`src/rtl/float_to_fixed_converter.sv`:
```
// fp32 -> signed fixed-point converter: round to nearest (ties away from zero),
// saturate to the output range, count clamped samples. 3-stage valid/ready pipeline.
module float_to_fixed_converter #(
  parameter int G_OUT_DWIDTH = 24,
  parameter int G_FRAC_BITS  = 23
) (
  input  logic                    clk,
  input  logic                    reset,
  input  logic                    enable,
  input  logic                    sat_count_clear,
  input  logic [31:0]             din,
  input  logic                    din_valid,
  output logic                    din_ready,
  output logic [G_OUT_DWIDTH-1:0] dout,
  output logic                    dout_valid,
  input  logic                    dout_ready,
  output logic [15:0]             sat_count
);

  localparam int W  = G_OUT_DWIDTH;
  localparam int WW = W + 25;  // wide enough for any in-range shift or rounded right-shift

  localparam logic [W:0] C_MAX_POS = {2'b00, {(W-1){1'b1}}};
  localparam logic [W:0] C_MAX_NEG = {2'b01, {(W-1){1'b0}}};

  typedef struct packed {
    logic               sign;
    logic               zero;  // zero, denormal or NaN
    logic               inf;
    logic [23:0]        mant;
    logic signed [10:0] k;
  } s1_t;

  typedef struct packed {
    logic       sign;
    logic       ovf;
    logic [W:0] mag;
  } s2_t;

  logic [2:0]   r_vld_pipe;
  s1_t          r_s1, w_s1;
  s2_t          r_s2, w_s2;
  logic [W-1:0] r_dout, w_dout;
  logic [15:0]  r_sat_cnt;
  logic         w_sat;
  logic         w_adv;
  logic [WW-1:0] w_wide;
  logic [10:0]  w_r;
  logic [24:0]  w_tmp;
  logic [24:0]  w_rnd;

  assign w_adv      = enable & (~r_vld_pipe[2] | dout_ready);
  assign din_ready  = w_adv;
  assign dout       = r_dout;
  assign dout_valid = r_vld_pipe[2];
  assign sat_count  = r_sat_cnt;

  // Stage 1: decode
  always_comb begin
    w_s1      = '0;
    w_s1.sign = din[31];
    w_s1.zero = (din[30:23] == 8'd0) | ((din[30:23] == 8'hFF) & (din[22:0] != 23'd0));
    w_s1.inf  = (din[30:23] == 8'hFF) & (din[22:0] == 23'd0);
    w_s1.mant = {1'b1, din[22:0]};
    w_s1.k    = $signed({3'b000, din[30:23]}) + 11'(G_FRAC_BITS) - 11'sd150;
  end

  // Stage 2: scale and round. Any bit at or above position W means the
  // magnitude already exceeds every representable value.
  always_comb begin
    w_wide    = '0;
    w_r       = '0;
    w_tmp     = '0;
    w_rnd     = '0;
    w_s2      = '0;
    w_s2.sign = r_s1.sign;
    if (r_s1.zero) begin
      w_s2.ovf = 1'b0;
    end else if (r_s1.inf) begin
      w_s2.ovf = 1'b1;
    end else if (!r_s1.k[10]) begin
      if (r_s1.k >= 11'(W)) w_s2.ovf = 1'b1;
      else                  w_wide   = WW'(r_s1.mant) << r_s1.k[5:0];
    end else begin
      // shifting {m,0} leaves the round bit m[r-1] in bit 0; r >= 25 yields 0
      w_r    = -r_s1.k;
      w_tmp  = {r_s1.mant, 1'b0} >> w_r;
      w_rnd  = {1'b0, w_tmp[24:1]} + {24'd0, w_tmp[0]};
      w_wide = WW'(w_rnd);
    end
    w_s2.ovf = w_s2.ovf | (|w_wide[WW-1:W]);
    w_s2.mag = w_wide[W:0];
  end

  // Stage 3: apply sign and saturate on the post-round magnitude
  always_comb begin
    w_sat  = 1'b0;
    w_dout = r_s2.sign ? (~r_s2.mag[W-1:0] + W'(1)) : r_s2.mag[W-1:0];
    if (!r_s2.sign) begin
      if (r_s2.ovf || (r_s2.mag > C_MAX_POS)) begin
        w_sat  = 1'b1;
        w_dout = {1'b0, {(W-1){1'b1}}};
      end
    end else if (r_s2.ovf || (r_s2.mag > C_MAX_NEG)) begin
      w_sat  = 1'b1;
      w_dout = {1'b1, {(W-1){1'b0}}};
    end
  end

  always_ff @(posedge clk) begin
    if (reset) begin
      r_vld_pipe <= '0;
      r_s1       <= '0;
      r_s2       <= '0;
      r_dout     <= '0;
      r_sat_cnt  <= '0;
    end else if (enable) begin
      if (w_adv) begin
        r_vld_pipe <= {r_vld_pipe[1:0], din_valid};
        r_s1       <= w_s1;
        r_s2       <= w_s2;
        if (r_vld_pipe[1]) r_dout <= w_dout;
      end
      if (sat_count_clear)
        r_sat_cnt <= '0;
      else if (w_adv && r_vld_pipe[1] && w_sat && (r_sat_cnt != 16'hFFFF))
        r_sat_cnt <= r_sat_cnt + 16'd1;
    end
  end

endmodule
```
`config.mk`:
```
export PLATFORM = ihp-sg13g2
export DESIGN_NAME = float_to_fixed_converter
export DESIGN_NICKNAME = d
export VERILOG_FILES = /design/src/rtl/float_to_fixed_converter.sv
export SDC_FILE = /design/constraint.sdc
export NUM_CORES = 1
export LEC_CHECK = 0
export BUFFER_PORTS_ARGS = -buffer_cell sg13g2_buf_1
export CAP_MARGIN = 10
export CORE_MARGIN = 24
export CORE_UTILIZATION = 35
export DETAILED_ROUTE_END_ITERATION = 8
export HOLD_SLACK_MARGIN = 0.03
export PLACE_DENSITY = 0.5
export SYNTH_ARGS = -nofsm -noshare
export SYNTH_HDL_FRONTEND = slang
export SYNTH_SLANG_ARGS = --single-unit
```
`constraint.sdc`:
```
create_clock -name clk -period 2.3 [get_ports clk]
set_input_delay 0.345 -clock clk [delete_from_list [all_inputs] [get_ports clk]]
set_output_delay 0.345 -clock clk [all_outputs]
set_load 0.03 [all_outputs]
```
`ihp-sg13g2_excerpts/config.mk`:
```
# Some lines of ihp-sg13g2/config.mk
# A value set with ?= is a default, which the design's own settings replace.
export DONT_USE_CELLS += \
sg13g2_lgcp_1 \
sg13g2_sighold \
sg13g2_slgcp_1 \
sg13g2_dfrbp_2
export MIN_ROUTING_LAYER    ?= Metal2
export MAX_ROUTING_LAYER    ?= Metal5
```
`ihp-sg13g2_excerpts/tech.lef`:
```
# Some lines of ihp-sg13g2/lef/sg13g2_tech.lef
LAYER Metal1
  TYPE ROUTING ;
  DIRECTION HORIZONTAL ;
  PITCH 0.42 ;
  WIDTH 0.16 ;
END Metal1
LAYER Metal2
  TYPE ROUTING ;
  DIRECTION VERTICAL ;
  PITCH 0.48 ;
  WIDTH 0.20 ;
END Metal2
LAYER Metal3
  TYPE ROUTING ;
  DIRECTION HORIZONTAL ;
  PITCH 0.42 ;
  WIDTH 0.20 ;
END Metal3
LAYER Metal4
  TYPE ROUTING ;
  DIRECTION VERTICAL ;
  PITCH 0.48 ;
  WIDTH 0.20 ;
END Metal4
LAYER Metal5
  TYPE ROUTING ;
  DIRECTION HORIZONTAL ;
  PITCH 0.42 ;
  WIDTH 0.20 ;
END Metal5
# Some lines of ihp-sg13g2/lef/sg13g2_stdcell.lef
SITE CoreSite
  CLASS CORE ;
  SIZE 0.48 BY 3.78 ;
END CoreSite
```
`ihp-sg13g2_excerpts/setRC.tcl`:
```
# Some lines of ihp-sg13g2/setRC.tcl
# Resistance in kohm and capacitance in pF, per um of wire. Final timing uses extracted values instead.
set_layer_rc -layer Metal2 -resistance 2.53519E-03 -capacitance 1.69121E-04
set_layer_rc -layer Metal3 -resistance 1.54329E-03 -capacitance 1.82832E-04
set_layer_rc -layer Metal4 -resistance 6.31424E-04 -capacitance 1.66454E-04
set_layer_rc -layer Metal5 -resistance 6.84051E-04 -capacitance 8.57431E-05
set_wire_rc -signal -resistance 2.07259E-03 -capacitance 1.73072E-04
set_wire_rc -clock -resistance 2.48603E-03 -capacitance 1.44812E-04
```
`ihp-sg13g2_excerpts/cells.lib`:
```
/* Excerpt of the cell library that the flow read, with its values unchanged. Cells: for some kinds
   of gate, the type with the most total area after synthesis of the first run. It also covers part
   of the worst setup path after layout of the first run. Some of that path's arcs have their delay
   table, in full. Of an arc's conditions, only those that set its delay on the path are kept. The
   other tables are samples, cut to their first index points. Other cells, attributes and tables are
   omitted. */
/* ihp-sg13g2/lib/sg13g2_stdcell_typ_1p20V_25C.lib */
library (sg13g2_stdcell_typ_1p20V_25C) {
  delay_model : table_lookup;
  capacitive_load_unit (1,pf);
  leakage_power_unit : "1pW";
  time_unit : "1ns";
  voltage_unit : "1V";
  input_threshold_pct_fall : 50;
  input_threshold_pct_rise : 50;
  nom_temperature : 25;
  nom_voltage : 1.2;
  output_threshold_pct_fall : 50;
  output_threshold_pct_rise : 50;
  slew_lower_threshold_pct_fall : 20;
  slew_lower_threshold_pct_rise : 20;
  slew_upper_threshold_pct_fall : 80;
  slew_upper_threshold_pct_rise : 80;
  operating_conditions (sg13g2_stdcell_typ_1p20V_25C) {
    process : 1;
    temperature : 25;
    voltage : 1.2;
  }
  power_lut_template (POWER_7x7ds1) {
    variable_1 : input_transition_time;
    variable_2 : total_output_net_capacitance;
  }
  lu_table_template (TIMING_DELAY_7x7ds1) {
    variable_1 : input_net_transition;
    variable_2 : total_output_net_capacitance;
  }
  power_lut_template (passive_POWER_7x1ds1) {
    variable_1 : input_transition_time;
  }
  cell (sg13g2_a21oi_1) {
    area : 9.072;
    cell_leakage_power : 114.477;
    pin (Y) {
      direction : "output";
      function : "!((A1*A2)+B1)";
      max_capacitance : 0.3;
    }
    pin (A1) {
      direction : "input";
      capacitance : 0.00301392;
      rise_capacitance : 0.00298592;
      fall_capacitance : 0.00304192;
    }
    pin (A2) {
      direction : "input";
      capacitance : 0.00304949;
      rise_capacitance : 0.00309582;
      fall_capacitance : 0.00300316;
    }
    pin (B1) {
      direction : "input";
      capacitance : 0.00287829;
      rise_capacitance : 0.0029488;
      fall_capacitance : 0.00280779;
    }
  }
  cell (sg13g2_a22oi_1) {
    area : 10.8486;
    pin (Y) {
      direction : "output";
      function : "!((A1*A2)+(B1*B2))";
      max_capacitance : 0.3;
      timing () {
        related_pin : "A1";
        timing_sense : negative_unate;
        timing_type : combinational;
        when : "(A2 * B1)";
        cell_fall (TIMING_DELAY_7x7ds1) {
          index_1 ("0.0186, 0.0966, 0.174, 0.3294, 0.6408, 1.263, 2.5074");
          index_2 ("0.001, 0.0234, 0.039, 0.0648, 0.108, 0.18, 0.3");
          values ( \
            "0.0444888, 0.13967, 0.203851, 0.309468, 0.486088, 0.779738, 1.26916", \
            "0.0760862, 0.181709, 0.246306, 0.351995, 0.528418, 0.822452, 1.31172", \
            "0.0964667, 0.219119, 0.286968, 0.394017, 0.570446, 0.864198, 1.35382", \
            "0.125164, 0.278817, 0.357611, 0.473245, 0.653671, 0.947439, 1.43627", \
            "0.165257, 0.368365, 0.467166, 0.605635, 0.80794, 1.11461, 1.60538", \
            "0.218782, 0.495993, 0.626001, 0.805434, 1.05386, 1.40935, 1.93562", \
            "0.289321, 0.667657, 0.847273, 1.08691, 1.41549, 1.86299, 2.49097" \
          );
        }
      }
    }
    pin (A1) {
      direction : "input";
      capacitance : 0.00310361;
      rise_capacitance : 0.00308057;
      fall_capacitance : 0.00312665;
    }
    pin (A2) {
      direction : "input";
      capacitance : 0.00309569;
      rise_capacitance : 0.00314706;
      fall_capacitance : 0.00304433;
    }
    pin (B1) {
      direction : "input";
      capacitance : 0.00303787;
      rise_capacitance : 0.00317505;
      fall_capacitance : 0.0029007;
    }
    pin (B2) {
      direction : "input";
      capacitance : 0.00301539;
      rise_capacitance : 0.00307879;
      fall_capacitance : 0.002952;
    }
  }
  cell (sg13g2_dfrbpq_1) {
    area : 48.9888;
    cell_leakage_power : 510.516;
    pin (Q) {
      direction : "output";
      function : "IQ";
      max_capacitance : 0.3;
    }
    pin (CLK) {
      direction : "input";
      capacitance : 0.00276968;
      rise_capacitance : 0.00296935;
      fall_capacitance : 0.00253673;
      internal_power () {
        rise_power (passive_POWER_7x1ds1) {
          index_1 ("0.0186, 0.0966");
          values ( \
            "0.0110468, 0.0106605" \
          );
        }
      }
    }
    pin (D) {
      direction : "input";
      capacitance : 0.00141962;
      rise_capacitance : 0.00140953;
      fall_capacitance : 0.00142972;
    }
    pin (RESET_B) {
      direction : "input";
      capacitance : 0.00508666;
      rise_capacitance : 0.00509659;
      fall_capacitance : 0.00507838;
    }
    ff (IQ,IQN) {
      clear : "RESET_B'";
      clocked_on : "CLK";
      next_state : "D";
    }
  }
  cell (sg13g2_mux2_1) {
    area : 18.144;
    cell_leakage_power : 246.339;
    pin (X) {
      direction : "output";
      function : "(!S*A0)+(S*A1)";
      max_capacitance : 0.3;
      timing () {
        related_pin : "S";
        timing_sense : negative_unate;
        timing_type : combinational;
        when : "(A0 * !A1)";
        cell_rise (TIMING_DELAY_7x7ds1) {
          index_1 ("0.0186, 0.0966, 0.174, 0.3294, 0.6408, 1.263, 2.5074");
          index_2 ("0.001, 0.0234, 0.039, 0.0648, 0.108, 0.18, 0.3");
          values ( \
            "0.115562, 0.184804, 0.228487, 0.300162, 0.420002, 0.619189, 0.950864", \
            "0.148863, 0.218209, 0.261906, 0.333675, 0.453421, 0.652689, 0.984593", \
            "0.169573, 0.238893, 0.282511, 0.354227, 0.473924, 0.673092, 1.00505", \
            "0.198968, 0.268352, 0.312032, 0.383808, 0.503451, 0.702602, 1.03451", \
            "0.239616, 0.309238, 0.352924, 0.424786, 0.544443, 0.743686, 1.07545", \
            "0.291374, 0.361519, 0.405289, 0.477068, 0.596893, 0.796155, 1.12786", \
            "0.354329, 0.426147, 0.46997, 0.541779, 0.661602, 0.861093, 1.19323" \
          );
        }
      }
    }
    pin (A0) {
      direction : "input";
      capacitance : 0.00278055;
      rise_capacitance : 0.00282301;
      fall_capacitance : 0.00273808;
    }
    pin (A1) {
      direction : "input";
      capacitance : 0.00288461;
      rise_capacitance : 0.0029269;
      fall_capacitance : 0.00284232;
    }
    pin (S) {
      direction : "input";
      capacitance : 0.00505031;
      rise_capacitance : 0.00509659;
      fall_capacitance : 0.00500403;
    }
  }
  cell (sg13g2_nand2_1) {
    area : 7.2576;
    cell_leakage_power : 81.2456;
    pin (Y) {
      direction : "output";
      function : "!(A*B)";
      max_capacitance : 0.3;
      internal_power () {
        related_pin : "B";
        rise_power (POWER_7x7ds1) {
          index_1 ("0.0186, 0.0966, 0.174");
          index_2 ("0.001, 0.0234, 0.039");
          values ( \
            "0.00191815, 0.00206323, 0.00203896", \
            "0.00176814, 0.00192937, 0.00193448", \
            "0.00188254, 0.00186873, 0.00190522" \
          );
        }
      }
    }
    pin (A) {
      direction : "input";
      capacitance : 0.00288593;
      rise_capacitance : 0.00292764;
      fall_capacitance : 0.00284422;
    }
    pin (B) {
      direction : "input";
      capacitance : 0.00297812;
      rise_capacitance : 0.00309603;
      fall_capacitance : 0.0028602;
    }
  }
  cell (sg13g2_nand2_2) {
    area : 10.8864;
    pin (Y) {
      direction : "output";
      function : "!(A*B)";
      max_capacitance : 0.6;
      timing () {
        related_pin : "B";
        timing_sense : negative_unate;
        timing_type : combinational;
        cell_fall (TIMING_DELAY_7x7ds1) {
          index_1 ("0.0186, 0.0966, 0.174, 0.3294, 0.6408, 1.263, 2.5074");
          index_2 ("0.001, 0.0468, 0.078, 0.1296, 0.216, 0.36, 0.6");
          values ( \
            "0.0335398, 0.133185, 0.199677, 0.309473, 0.493418, 0.799786, 1.31017", \
            "0.0573555, 0.170153, 0.237361, 0.347459, 0.53152, 0.838136, 1.34871", \
            "0.0707263, 0.201703, 0.271956, 0.383336, 0.567648, 0.874229, 1.38559", \
            "0.0874377, 0.253501, 0.332187, 0.450887, 0.638709, 0.946017, 1.45676", \
            "0.109149, 0.33448, 0.431088, 0.567201, 0.771483, 1.08904, 1.60204", \
            "0.141235, 0.454795, 0.580609, 0.752435, 0.993675, 1.34648, 1.8855", \
            "0.190172, 0.620193, 0.797667, 1.02807, 1.33693, 1.76615, 2.37824" \
          );
        }
      }
    }
    pin (A) {
      direction : "input";
      capacitance : 0.00559162;
      rise_capacitance : 0.00568422;
      fall_capacitance : 0.00549903;
    }
    pin (B) {
      direction : "input";
      capacitance : 0.00571313;
      rise_capacitance : 0.00595231;
      fall_capacitance : 0.00547395;
    }
  }
}
```
; Yosys cells after proc, flatten, opt, wreduce, memory -nomap -nowiden
; Cells that the tools add are included.
[op_classes]
add_sub_neg = 6
n_shift = 2
magnitude_cmp = 3
n_reduce_logical = 13
bitwise_logic = 8
muxes = 17
n_eq_ne = 2
[op_table]
columns = op, count
row1 = $mux W49, 4
row2 = $mux W24, 4
row3 = $shl A24 B6 Y49, 1
row4 = $mux W16, 2
row5 = $add A24 B1 Y25, 1
row6 = $gt A25 B23 Y1 const B, 1
row7 = $gt A25 B24 Y1 const B, 1
row8 = $reduce_or A25 Y1, 1
row9 = $shr A25 B11 Y25, 1
row10 = $add A24 B1 Y24 const B, 1
row11 = $not A24 Y24, 1
row12 = $logic_not A23 Y1, 1
row13 = $reduce_bool A23 Y1, 1
row14 = $add A16 B1 Y16 const B, 1
row15 = $ne A16 B16 Y1 const B, 1
row16 = $ge A11 B6 Y1 const B, 1
row17 = $neg A11 Y11, 1
row18 = $sub A9 B8 Y10 const B, 1
row19 = $add A8 B5 Y9 const B, 1
row20 = $eq A8 B8 Y1 const B, 1
row21 = $logic_not A8 Y1, 1
row22 = $mux W1, 7
row23 = $reduce_and A2 Y1, 2
row24 = $and A1 B1 Y1, 3
row25 = other kinds (6), 11
[word_totals]
ff_bits = 108
word_cells = 62

; Logic depth before layout (Yosys ltp)
; Gate-level depths: netlist of the first run.
[depth]
depth_word = 8
depth_mapped = 16
mapped_depth_nobuf = 10

; Worst setup path after synthesis of the first run
; OpenSTA, ideal clock, no wires.
[synth_timing]
kind = register to register
startpoint = register r_s1[0] (netlist bit)
endpoint = register r_s2[21] (netlist bit)
setup_time_ns = 0.128
path_slack_ns = 0.199
stages_incl_launch_ff = 15
n_path_buf = 4
arrival_ns = 1.973
synth_period_minus_slack_ns = 2.101
required_time_ns = 2.172
cell_sequence = dfrbpq_1 > buf_8 > nor4_2 > buf_8 > nand3_1 > buf_4 > a221oi_1 > a22oi_1 > nor3_2 > and3_1 > buf_8 > and4_2 > and4_1 > mux2_1 > o21ai_1
[synth_via]
elab_chain_cells = 6
elab_cells_between_ends = 9
cone_classes = add/sub (2) / order compare (1) / shift (2) / mux (4)
[synth_lines]
columns = item, line
row1 = from (decl), 41  ; s1_t r_s1, w_s1;
row2 = from (signal assigned), 120  ; r_s1 <= w_s1;
row3 = $neg A11 Y11, 86  ; w_r = -r_s1.k;
row4 = $shr A25 B11 Y25, 87  ; w_tmp = {r_s1.mant, 1'b0} >> w_r;
row5 = $add A24 B1 Y25, 88  ; w_rnd = {1'b0, w_tmp[24:1]} + {24'd0, w_tmp[0]};
row6 = $mux W49 *, 81  ; end else if (!r_s1.k[10]) begin
row7 = $mux W49 *, 79  ; end else if (r_s1.inf) begin
row8 = $mux W49 *, 77  ; if (r_s1.zero) begin
row9 = to (signal assigned), 121  ; r_s2 <= w_s2;
row10 = to (decl), 42  ; s2_t r_s2, w_s2;
; Mark *: on every way between the ends. The rest lies on a longest branch, timed or not.
; A chain may end at the register's enable or synchronous reset.

; Worst setup path after layout of the first run
[layout_timing]
startpoint = register r_s1[1] (netlist bit)
endpoint = register r_s2[8] (netlist bit)
; Same word-level chain as after synthesis.

; Use of the excerpt's cells after synthesis of the first run
[synth_cell_usage]
columns = cell_type, count, area_um2
row1 = dfrbpq_1, 106, 5192.8
row2 = nand2_1, 171, 1241.0
row3 = mux2_1, 66, 1197.5
row4 = a21oi_1, 118, 1070.5
row5 = a22oi_1, 42, 455.6
row6 = types not in the excerpt (31), 689, 7497.1
row7 = all cells, 1192, 16654.6

; Slew, load and delay along the final worst setup path of the first run
; Extracted parasitics: loads include the wires, and delays are computed at the effective capacitance, not at the whole load.
[layout_launch]
kind = register to register
launch_clock_arrival_ns = 0.2965
[layout_path_arcs]
columns = cell_type, pins, edge_in_out, input_wire_delay_ns, in_slew_ns, output_load_pF, arc_delay_ns, t_out_ns
row1 = dfrbpq_2, CLK to Q, rise to fall, 0.0000, 0.0303, 0.0305, 0.2123, 0.5088
row2 = buf_1, A to X, fall to fall, 0.0004, 0.0591, 0.0074, 0.0857, 0.5949
row3 = o21ai_1, A1 to Y, fall to rise, 0.0001, 0.0330, 0.0125, 0.1528, 0.7478
row4 = buf_1, A to X, rise to rise, 0.0001, 0.1538, 0.0139, 0.1366, 0.8845
row5 = nand2_2, B to Y, rise to fall, 0.0003, 0.0671, 0.0118, 0.0738, 0.9586
row6 = buf_8, A to X, fall to fall, 0.0001, 0.0506, 0.0489, 0.0949, 1.0536
row7 = buf_1, A to X, fall to fall, 0.0008, 0.0334, 0.0180, 0.1009, 1.1554
row8 = mux2_1, S to X, fall to rise, 0.0002, 0.0640, 0.0135, 0.1734, 1.3290
row9 = a22oi_1, A1 to Y, rise to fall, 0.0002, 0.0700, 0.0148, 0.1282, 1.4573
row10 = a22oi_1, B2 to Y, fall to rise, 0.0002, 0.1112, 0.0099, 0.1370, 1.5946
row11 = buf_2, A to X, rise to rise, 0.0001, 0.1244, 0.0107, 0.1174, 1.7121
row12 = and3_2, C to X, rise to rise, 0.0001, 0.0369, 0.0089, 0.1475, 1.8596
row13 = buf_2, A to X, rise to rise, 0.0001, 0.0456, 0.0066, 0.0776, 1.9374
row14 = nand4_1, B to Y, rise to fall, 0.0000, 0.0263, 0.0060, 0.1140, 2.0514
row15 = buf_1, A to X, fall to fall, 0.0000, 0.1057, 0.0075, 0.1043, 2.1558
row16 = nor3_2, A to Y, fall to rise, 0.0001, 0.0346, 0.0048, 0.0919, 2.2478
row17 = o21ai_1, A1 to Y, rise to fall, 0.0000, 0.0894, 0.0051, 0.0896, 2.3374
row18 = a221oi_1, B2 to Y, fall to rise, 0.0001, 0.0720, 0.0026, 0.1418, 2.4793
[layout_capture]
arrival_ns = 2.4793
required_time_ns = 2.4732
path_slack_ns = -0.0061

==> results of run 1 <==
-- final timing paths --
path | startpoint | to | slack (ns) | cells past startpoint
setup / recovery | r_s1[1] | r_s2[8] | -0.006 | 17
hold / removal | din[13] | r_s1[24] | 0.23 | 3
setup reg to reg | r_s1[1] | r_s2[8] | -0.006 | 17
hold reg to reg | dout[15] | dout[15] | 0.29 | 2
-- tightest hold or removal path: stages --
cell and delay [ns]:
buf_1 0.06, nand2_1 0.03, a21oi_1 0.05
-- logic make-up (layout without fill, tap and decap cells) --
| logic type | count (synthesis) | in the layout | share of synthesized area (%) |
|---|---|---|---|
| flip-flops | 106 | 106 | 31.18 |
| buffers and inverters | 168 | 431 | 8.443 |
| other | 1 | 106 | 0.04358 |
| XOR/XNOR | 26 | 26 | 2.266 |
| AND/OR/NAND/NOR | 498 | 498 | 25.73 |
| multiplexers | 97 | 97 | 14.28 |
| AO/OA/AOI/OAI | 296 | 296 | 18.05 |
-- registers in the layout, summed over array words and instances (netlist names) --
signal      count
r_vld_pipe      3
r_s1           36
sat_count      16
dout           24
r_s2           27
-- stage by stage --
step / worst slack [ns] / instance area [µm²] / util [%] / TNS, ns / power (mW)
finish: -0.006070 / 20180 / 42.98 / -0.006070 / 5.299
global route: -0.07193 / 20180 / 42.98 / -0.4506 / 5.520
CTS: 0.005178 / 19740 / 42.04 / 0 / 5.291
detailed placement: -0.2031 / 18900 / 40.24 / -0.5710 / 3.622
global placement: -0.1042 / 18900 / 40.24 / -0.6055 / 3.622
floorplan: 0.1987 / 17420 / - / 0 / 3.299
-- repair_timing --
action / in CTS / in global routing
hold buffers: 0 / 0
cloned: 0 / 0
endpoints found under the setup margin: 7 / 20
resized for setup: 11 / 48
pin swaps: 4 / 35
setup buffers: 3 / 30
-- cell usage after synthesis (7+ instances only) --
master and count:
nand2_1 171, a21oi_1 118, dfrbpq_1 106, nor2_1 102, buf_1 88, o21ai_1 85, mux2_1 66, nand3_1 47
a22oi_1 42, and2_1 36, inv_1 36, a221oi_1 34, nor3_1 33, mux4_1 31, buf_2 24, nand4_1 21
nor4_1 20, a21o_1 17, xor2_1 15, nand2b_1 14, buf_4 13, or2_1 12, xnor2_1 11, and3_1 10
buf_8 7, nor2b_1 7
-- where the power goes --
group / internal, mW / switching [mW]
clock: 1.05 / 0.582
sequential: 2.56 / 0.0428
combinational: 0.460 / 0.603
-- cell type report --
type | count | area [µm²] | share of cell area [%]
timing repair buffer | 372 | 3112 | 15.42
inverter | 36 | 196.0 | 0.9710
clock buffer | 17 | 749.3 | 3.713
multi-input combinational | 917 | 10120 | 50.15
tie | 106 | 769.3 | 3.812
sequential | 106 | 5200 | 25.77
clock inverter | 6 | 32.66 | 0.1618
-- metal layers --
metal	vias to the layer above	track usage, %	wire length (µm)
Metal4	4	0.03695	2090
Metal2	4538	20.23	22590
Metal3	313	13.35	20060
Metal1	4977	-	-
Metal5	-	0	9
==> results.json, run 1 <==
{
  "p_leak_nw": 1748,
  "dieHeight_um": 266.2,
  "die_w_um": 266.2,
  "tritoncts": "built",
  "grt_max_degree": 17,
  "period_minus_slack_ns": 2.306,
  "powerDensity_nw_per_um2": 262.6,
  "cts_max_level": 4,
  "initial_core_util_pct": 35.47,
  "cts_num_sinks": 106,
  "fanout_violations": 1,
  "antenna_left": 0,
  "worstPathMaxFanout": 8,
  "worstPathBufferInverterCount": 7,
  "drtPass1Iterations": 5,
  "crit_chain": "buf_1, o21ai_1, buf_1, nand2_2, buf_8, buf_1, mux2_1, a22oi_1, a22oi_1, buf_2, and3_2, buf_2, nand4_1, buf_1, nor3_2, o21ai_1, a221oi_1",
  "cap_violations": 0,
  "place.gp.congestion": 0.5435,
  "fin_hold_ws_ns": 0.2267,
  "cp-start-kind": "register",
  "syn-cell-area_um2": 16660,
  "layout_common_cells": "buf_1 (305), nand2_1 (169), a21oi_1 (115), tiehi (106), dfrbpq_1 (102)",
  "overflow": 0,
  "synth_flop_cell": "dfrbpq_1",
  "cts_buffers": 17,
  "layout-drive-gt1-share_pct": 7.500,
  "antenna_found_initial": 0,
  "cpPeakStageDelay_ns": 0.21,
  "grt_usage_pct": 8.230,
  "ir_worst_vdd_uv": 10560,
  "yosysWarnings": 1,
  "crit_arrival_ns": 2.48,
  "slew-limit-headroom_pct": 83.30,
  "nets": 1594,
  "status": "finished, violations left",
  "critPathTopFamily": "buffers and inverters",
  "grt_pass1_vias": 9853,
  "critPathSlowestCell": "dfrbpq_2",
  "setup_ws_ns": -0.006070,
  "max_freq_mhz": 433.6,
  "drv_slew": 0,
  "synth_top_area_share_pct": 31.18,
  "worstSkewPairLatency_ns": 0.31,
  "portBuffers": 79,
  "crit_required_ns": 2.47,
  "diodes": 0,
  "final_common_cell": "buf_1",
  "ys_top_cells_by_area": "dfrbpq_1 (31%), nand2_1 (7.5%), mux2_1 (7.2%)",
  "hold_viol": 0,
  "finalSetupViolations": 1,
  "num_rows": 57,
  "fillers": 3008,
  "instances_no_fill": 1560,
  "vias": 9832,
  "avgViaCountPerCell": 6.303,
  "taps": 0,
  "wl_per_cell_um": 28.68,
  "synth_seq_cells": 106,
  "fin_crit_sh_pct": 100.3,
  "synth-seq-area-share_pct": 31.18,
  "place_inst": 1506,
  "failed_checks": "fanout limit, setup timing",
  "cp-end-kind": "register",
  "dieArea_um2": 70840,
  "syn_area_per_cell_um2": 13.97,
  "drt_drc_violations_left": 0,
  "place_hpwl_mm": 36.65,
  "grt_pass1_wl_mm": 67.23,
  "root_buffer": "buf_8",
  "syn_to_final_growth_pct": 21.15,
  "synth_top_cell_by_area": "dfrbpq_1",
  "initialDrtViolationCount": 576,
  "fin_worst_skew_ns": 0.01758,
  "core_area_um2": 46950,
  "critPathMostFrequentCell": "buf_1",
  "ios": 80,
  "cts.clk_slew.worst_paths_ns": 0.03,
  "ys_types": 36,
  "worst_pin_slew_ns": 0.4186,
  "hold_path.class": "primary input to register",
  "finalWirelength_mm": 44.74,
  "synth_cells": 1192,
  "crit_type": "register to register",
  "clk_path_buf_depth": 2
}
Power figures use the tool's default switching activity.
==> inputs of run 2 (changes only) <==
PLACE_DENSITY = 0.52   (was 0.5)
clock period = 2.1 ns   (was 2.3 ns; I/O delays follow)
==> results.json, run 2 (synthesized netlist as in run 1, its figures left out) <==
{
  "initial_core_util_pct": 35.47,
  "finalSetupViolations": 19,
  "dieArea_um2": 70840,
  "overflow": 0,
  "layout_common_cells": "buf_1 (406), nand2_1 (165), a21oi_1 (112), tiehi (106), dfrbpq_1 (103)",
  "vias": 10159,
  "crit_arrival_ns": 2.38,
  "combPwrFrac_pct": 21.0,
  "grt_pass1_vias": 10140,
  "postCtsHoldBufs": 0,
  "drt_drc_violations_left": 0,
  "fanout_violations": 1,
  "worst_pin_slew_ns": 0.4221,
  "place.gp.congestion": 0.5404,
  "drtPass1Iterations": 5,
  "place_hpwl_mm": 36.76,
  "status": "finished, violations left",
  "grt_max_degree": 17,
  "seqPwrFrac_pct": 48.6,
  "antenna_found_initial": 0,
  "wl_metal3_mm": 19.44,
  "p_clk_share_pct": 30.4,
  "p_int_mw": 4.513,
  "antenna_left": 0,
  "cts_num_sinks": 106,
  "nets": 1706,
  "cp-start-kind": "register",
  "largest_register_ffs": 36,
  "drv_slew": 0,
  "max_freq_mhz": 452.8,
  "switching_share_pct": 22.94,
  "cts_buffers": 17,
  "root_buffer": "buf_8",
  "num_rows": 57,
  "grt_pass1_wl_mm": 67.58,
  "crit_required_ns": 2.27,
  "failed_checks": "fanout limit, setup timing",
  "ir_worst_vdd_uv": 4602,
  "switchingPower_mw": 1.344,
  "rr_worst_depth": 15,
  "holdPathStages": 3,
  "maxUsedRoutingLayer": "Metal5",
  "dieHeight_um": 266.2,
  "layout-drive-gt1-share_pct": 8.732,
  "cp-end-kind": "register",
  "syn_to_final_growth_pct": 27.46,
  "avgViaCountPerCell": 6.076,
  "wl_metal4_mm": 2.256,
  "cts_max_level": 4,
  "taps": 0,
  "powerDensity_nw_per_um2": 276.0,
  "period_minus_slack_ns": 2.209,
  "worstPathMaxFanout": 8,
  "place_ws_ns": -0.3216,
  "crit_type": "register to register",
  "hold_viol": 0,
  "portBuffers": 79,
  "fin_hold_ws_ns": 0.1932,
  "grt_usage_pct": 8.271,
  "final_common_cell": "buf_1",
  "fin_worst_skew_ns": 0.01517,
  "setup_ws_ns": -0.1086,
  "clk_path_buf_depth": 2,
  "ios": 80,
  "rsz0062_at_grt": "yes",
  "top_register": "r_s1",
  "p_leak_nw": 1684,
  "wl_per_cell_um": 26.67,
  "die_w_um": 266.2,
  "fin_crit_sh_pct": 105.2,
  "tritoncts": "built",
  "hold_path.class": "primary input to register",
  "finalWirelength_mm": 44.60,
  "worstSkewPairLatency_ns": 0.31,
  "cap_violations": 0,
  "initialDrtViolationCount": 637,
  "slew-limit-headroom_pct": 83.16,
  "wl_metal2_mm": 22.78,
  "cts.clk_slew.worst_paths_ns": 0.03,
  "core_area_um2": 46950,
  "diodes": 0
}
-- run 2: changes by cell type in the layout (fill, tap and decap cells not counted), moves of 4 or more --
| cell | delta |
|---|---|
| buf_1 | +101 |
| buf_8 | +8 |
| buf_2 | +4 |
| nand2_1 | -4 |
| nand2_2 | +4 |
-- run 2: layout make-up --
cell class,instances,area [µm²]
clock buffer,17,749.3
clock inverter,6,32.66
fill,3016,25720
inverter,36,197.8
multi-input combinational,917,10200
sequential,106,5198
tie,106,769.3
timing repair buffer,484,4086
-- run 2: metal layers --
| layer | global-route usage [%] | vias to the layer above |
|---|---|---|
| Metal1 | - | 5210 |
| Metal2 | 20.25 | 4653 |
| Metal3 | 13.12 | 290 |
| Metal4 | 0.3880 | 6 |
| Metal5 | 0.08855 | - |
-- run 2: power by group through the flow --
stage	registers (mW)	clock network, mW	logic [mW]
finish	2.85	1.78	1.23
global route	2.85	1.90	1.34
CTS	2.85	1.83	1.17
detailed placement	2.87	0	1.12
global placement	2.87	0	1.12
floorplan	2.85	0	0.767
-- run 2: critical path, stage by stage (launching register included) --
cell	delay, ns
dfrbpq_2	0.22
buf_4	0.13
buf_2	0.12
nand3_1	0.16
buf_1	0.11
o21ai_1	0.04
mux2_2	0.16
nand3_1	0.12
a22oi_1	0.14
buf_1	0.10
nand3_1	0.11
nor2_2	0.13
buf_8	0.11
nand4_1	0.13
mux2_1	0.16
a221oi_1	0.13
-- run 2: through the flow --
stage / std cells / power, mW / instance area, µm² / TNS (ns) / util [%]
finish: 1672 / 5.859 / 21230 / -1.242 / 45.22
global route: 1672 / 6.096 / 21230 / -3.027 / 45.22
CTS: 1652 / 5.849 / 20880 / -0.3217 / 44.46
detailed placement: 1570 / 3.992 / 19380 / -2.890 / 41.27
global placement: 1570 / 3.987 / 19380 / -2.788 / 41.27
floorplan: 1297 / 3.613 / 17420 / 0 / -
-- run 2: worst paths after layout --
path,start,end,slack [ns]
worst max-delay path,r_s1[0],r_s2[19],-0.11
worst min-delay path,din_valid,r_vld_pipe[0],0.19
worst max register to register,r_s1[0],r_s2[19],-0.11
worst min register to register,dout[15],dout[15],0.29
-- run 2: timing repair --
action                                  CTS  global route
cloned                                    0             0
pin swaps                                41            43
gates resized for setup                  60            42
setup buffers                            60            29
endpoints found under the setup margin   21            39
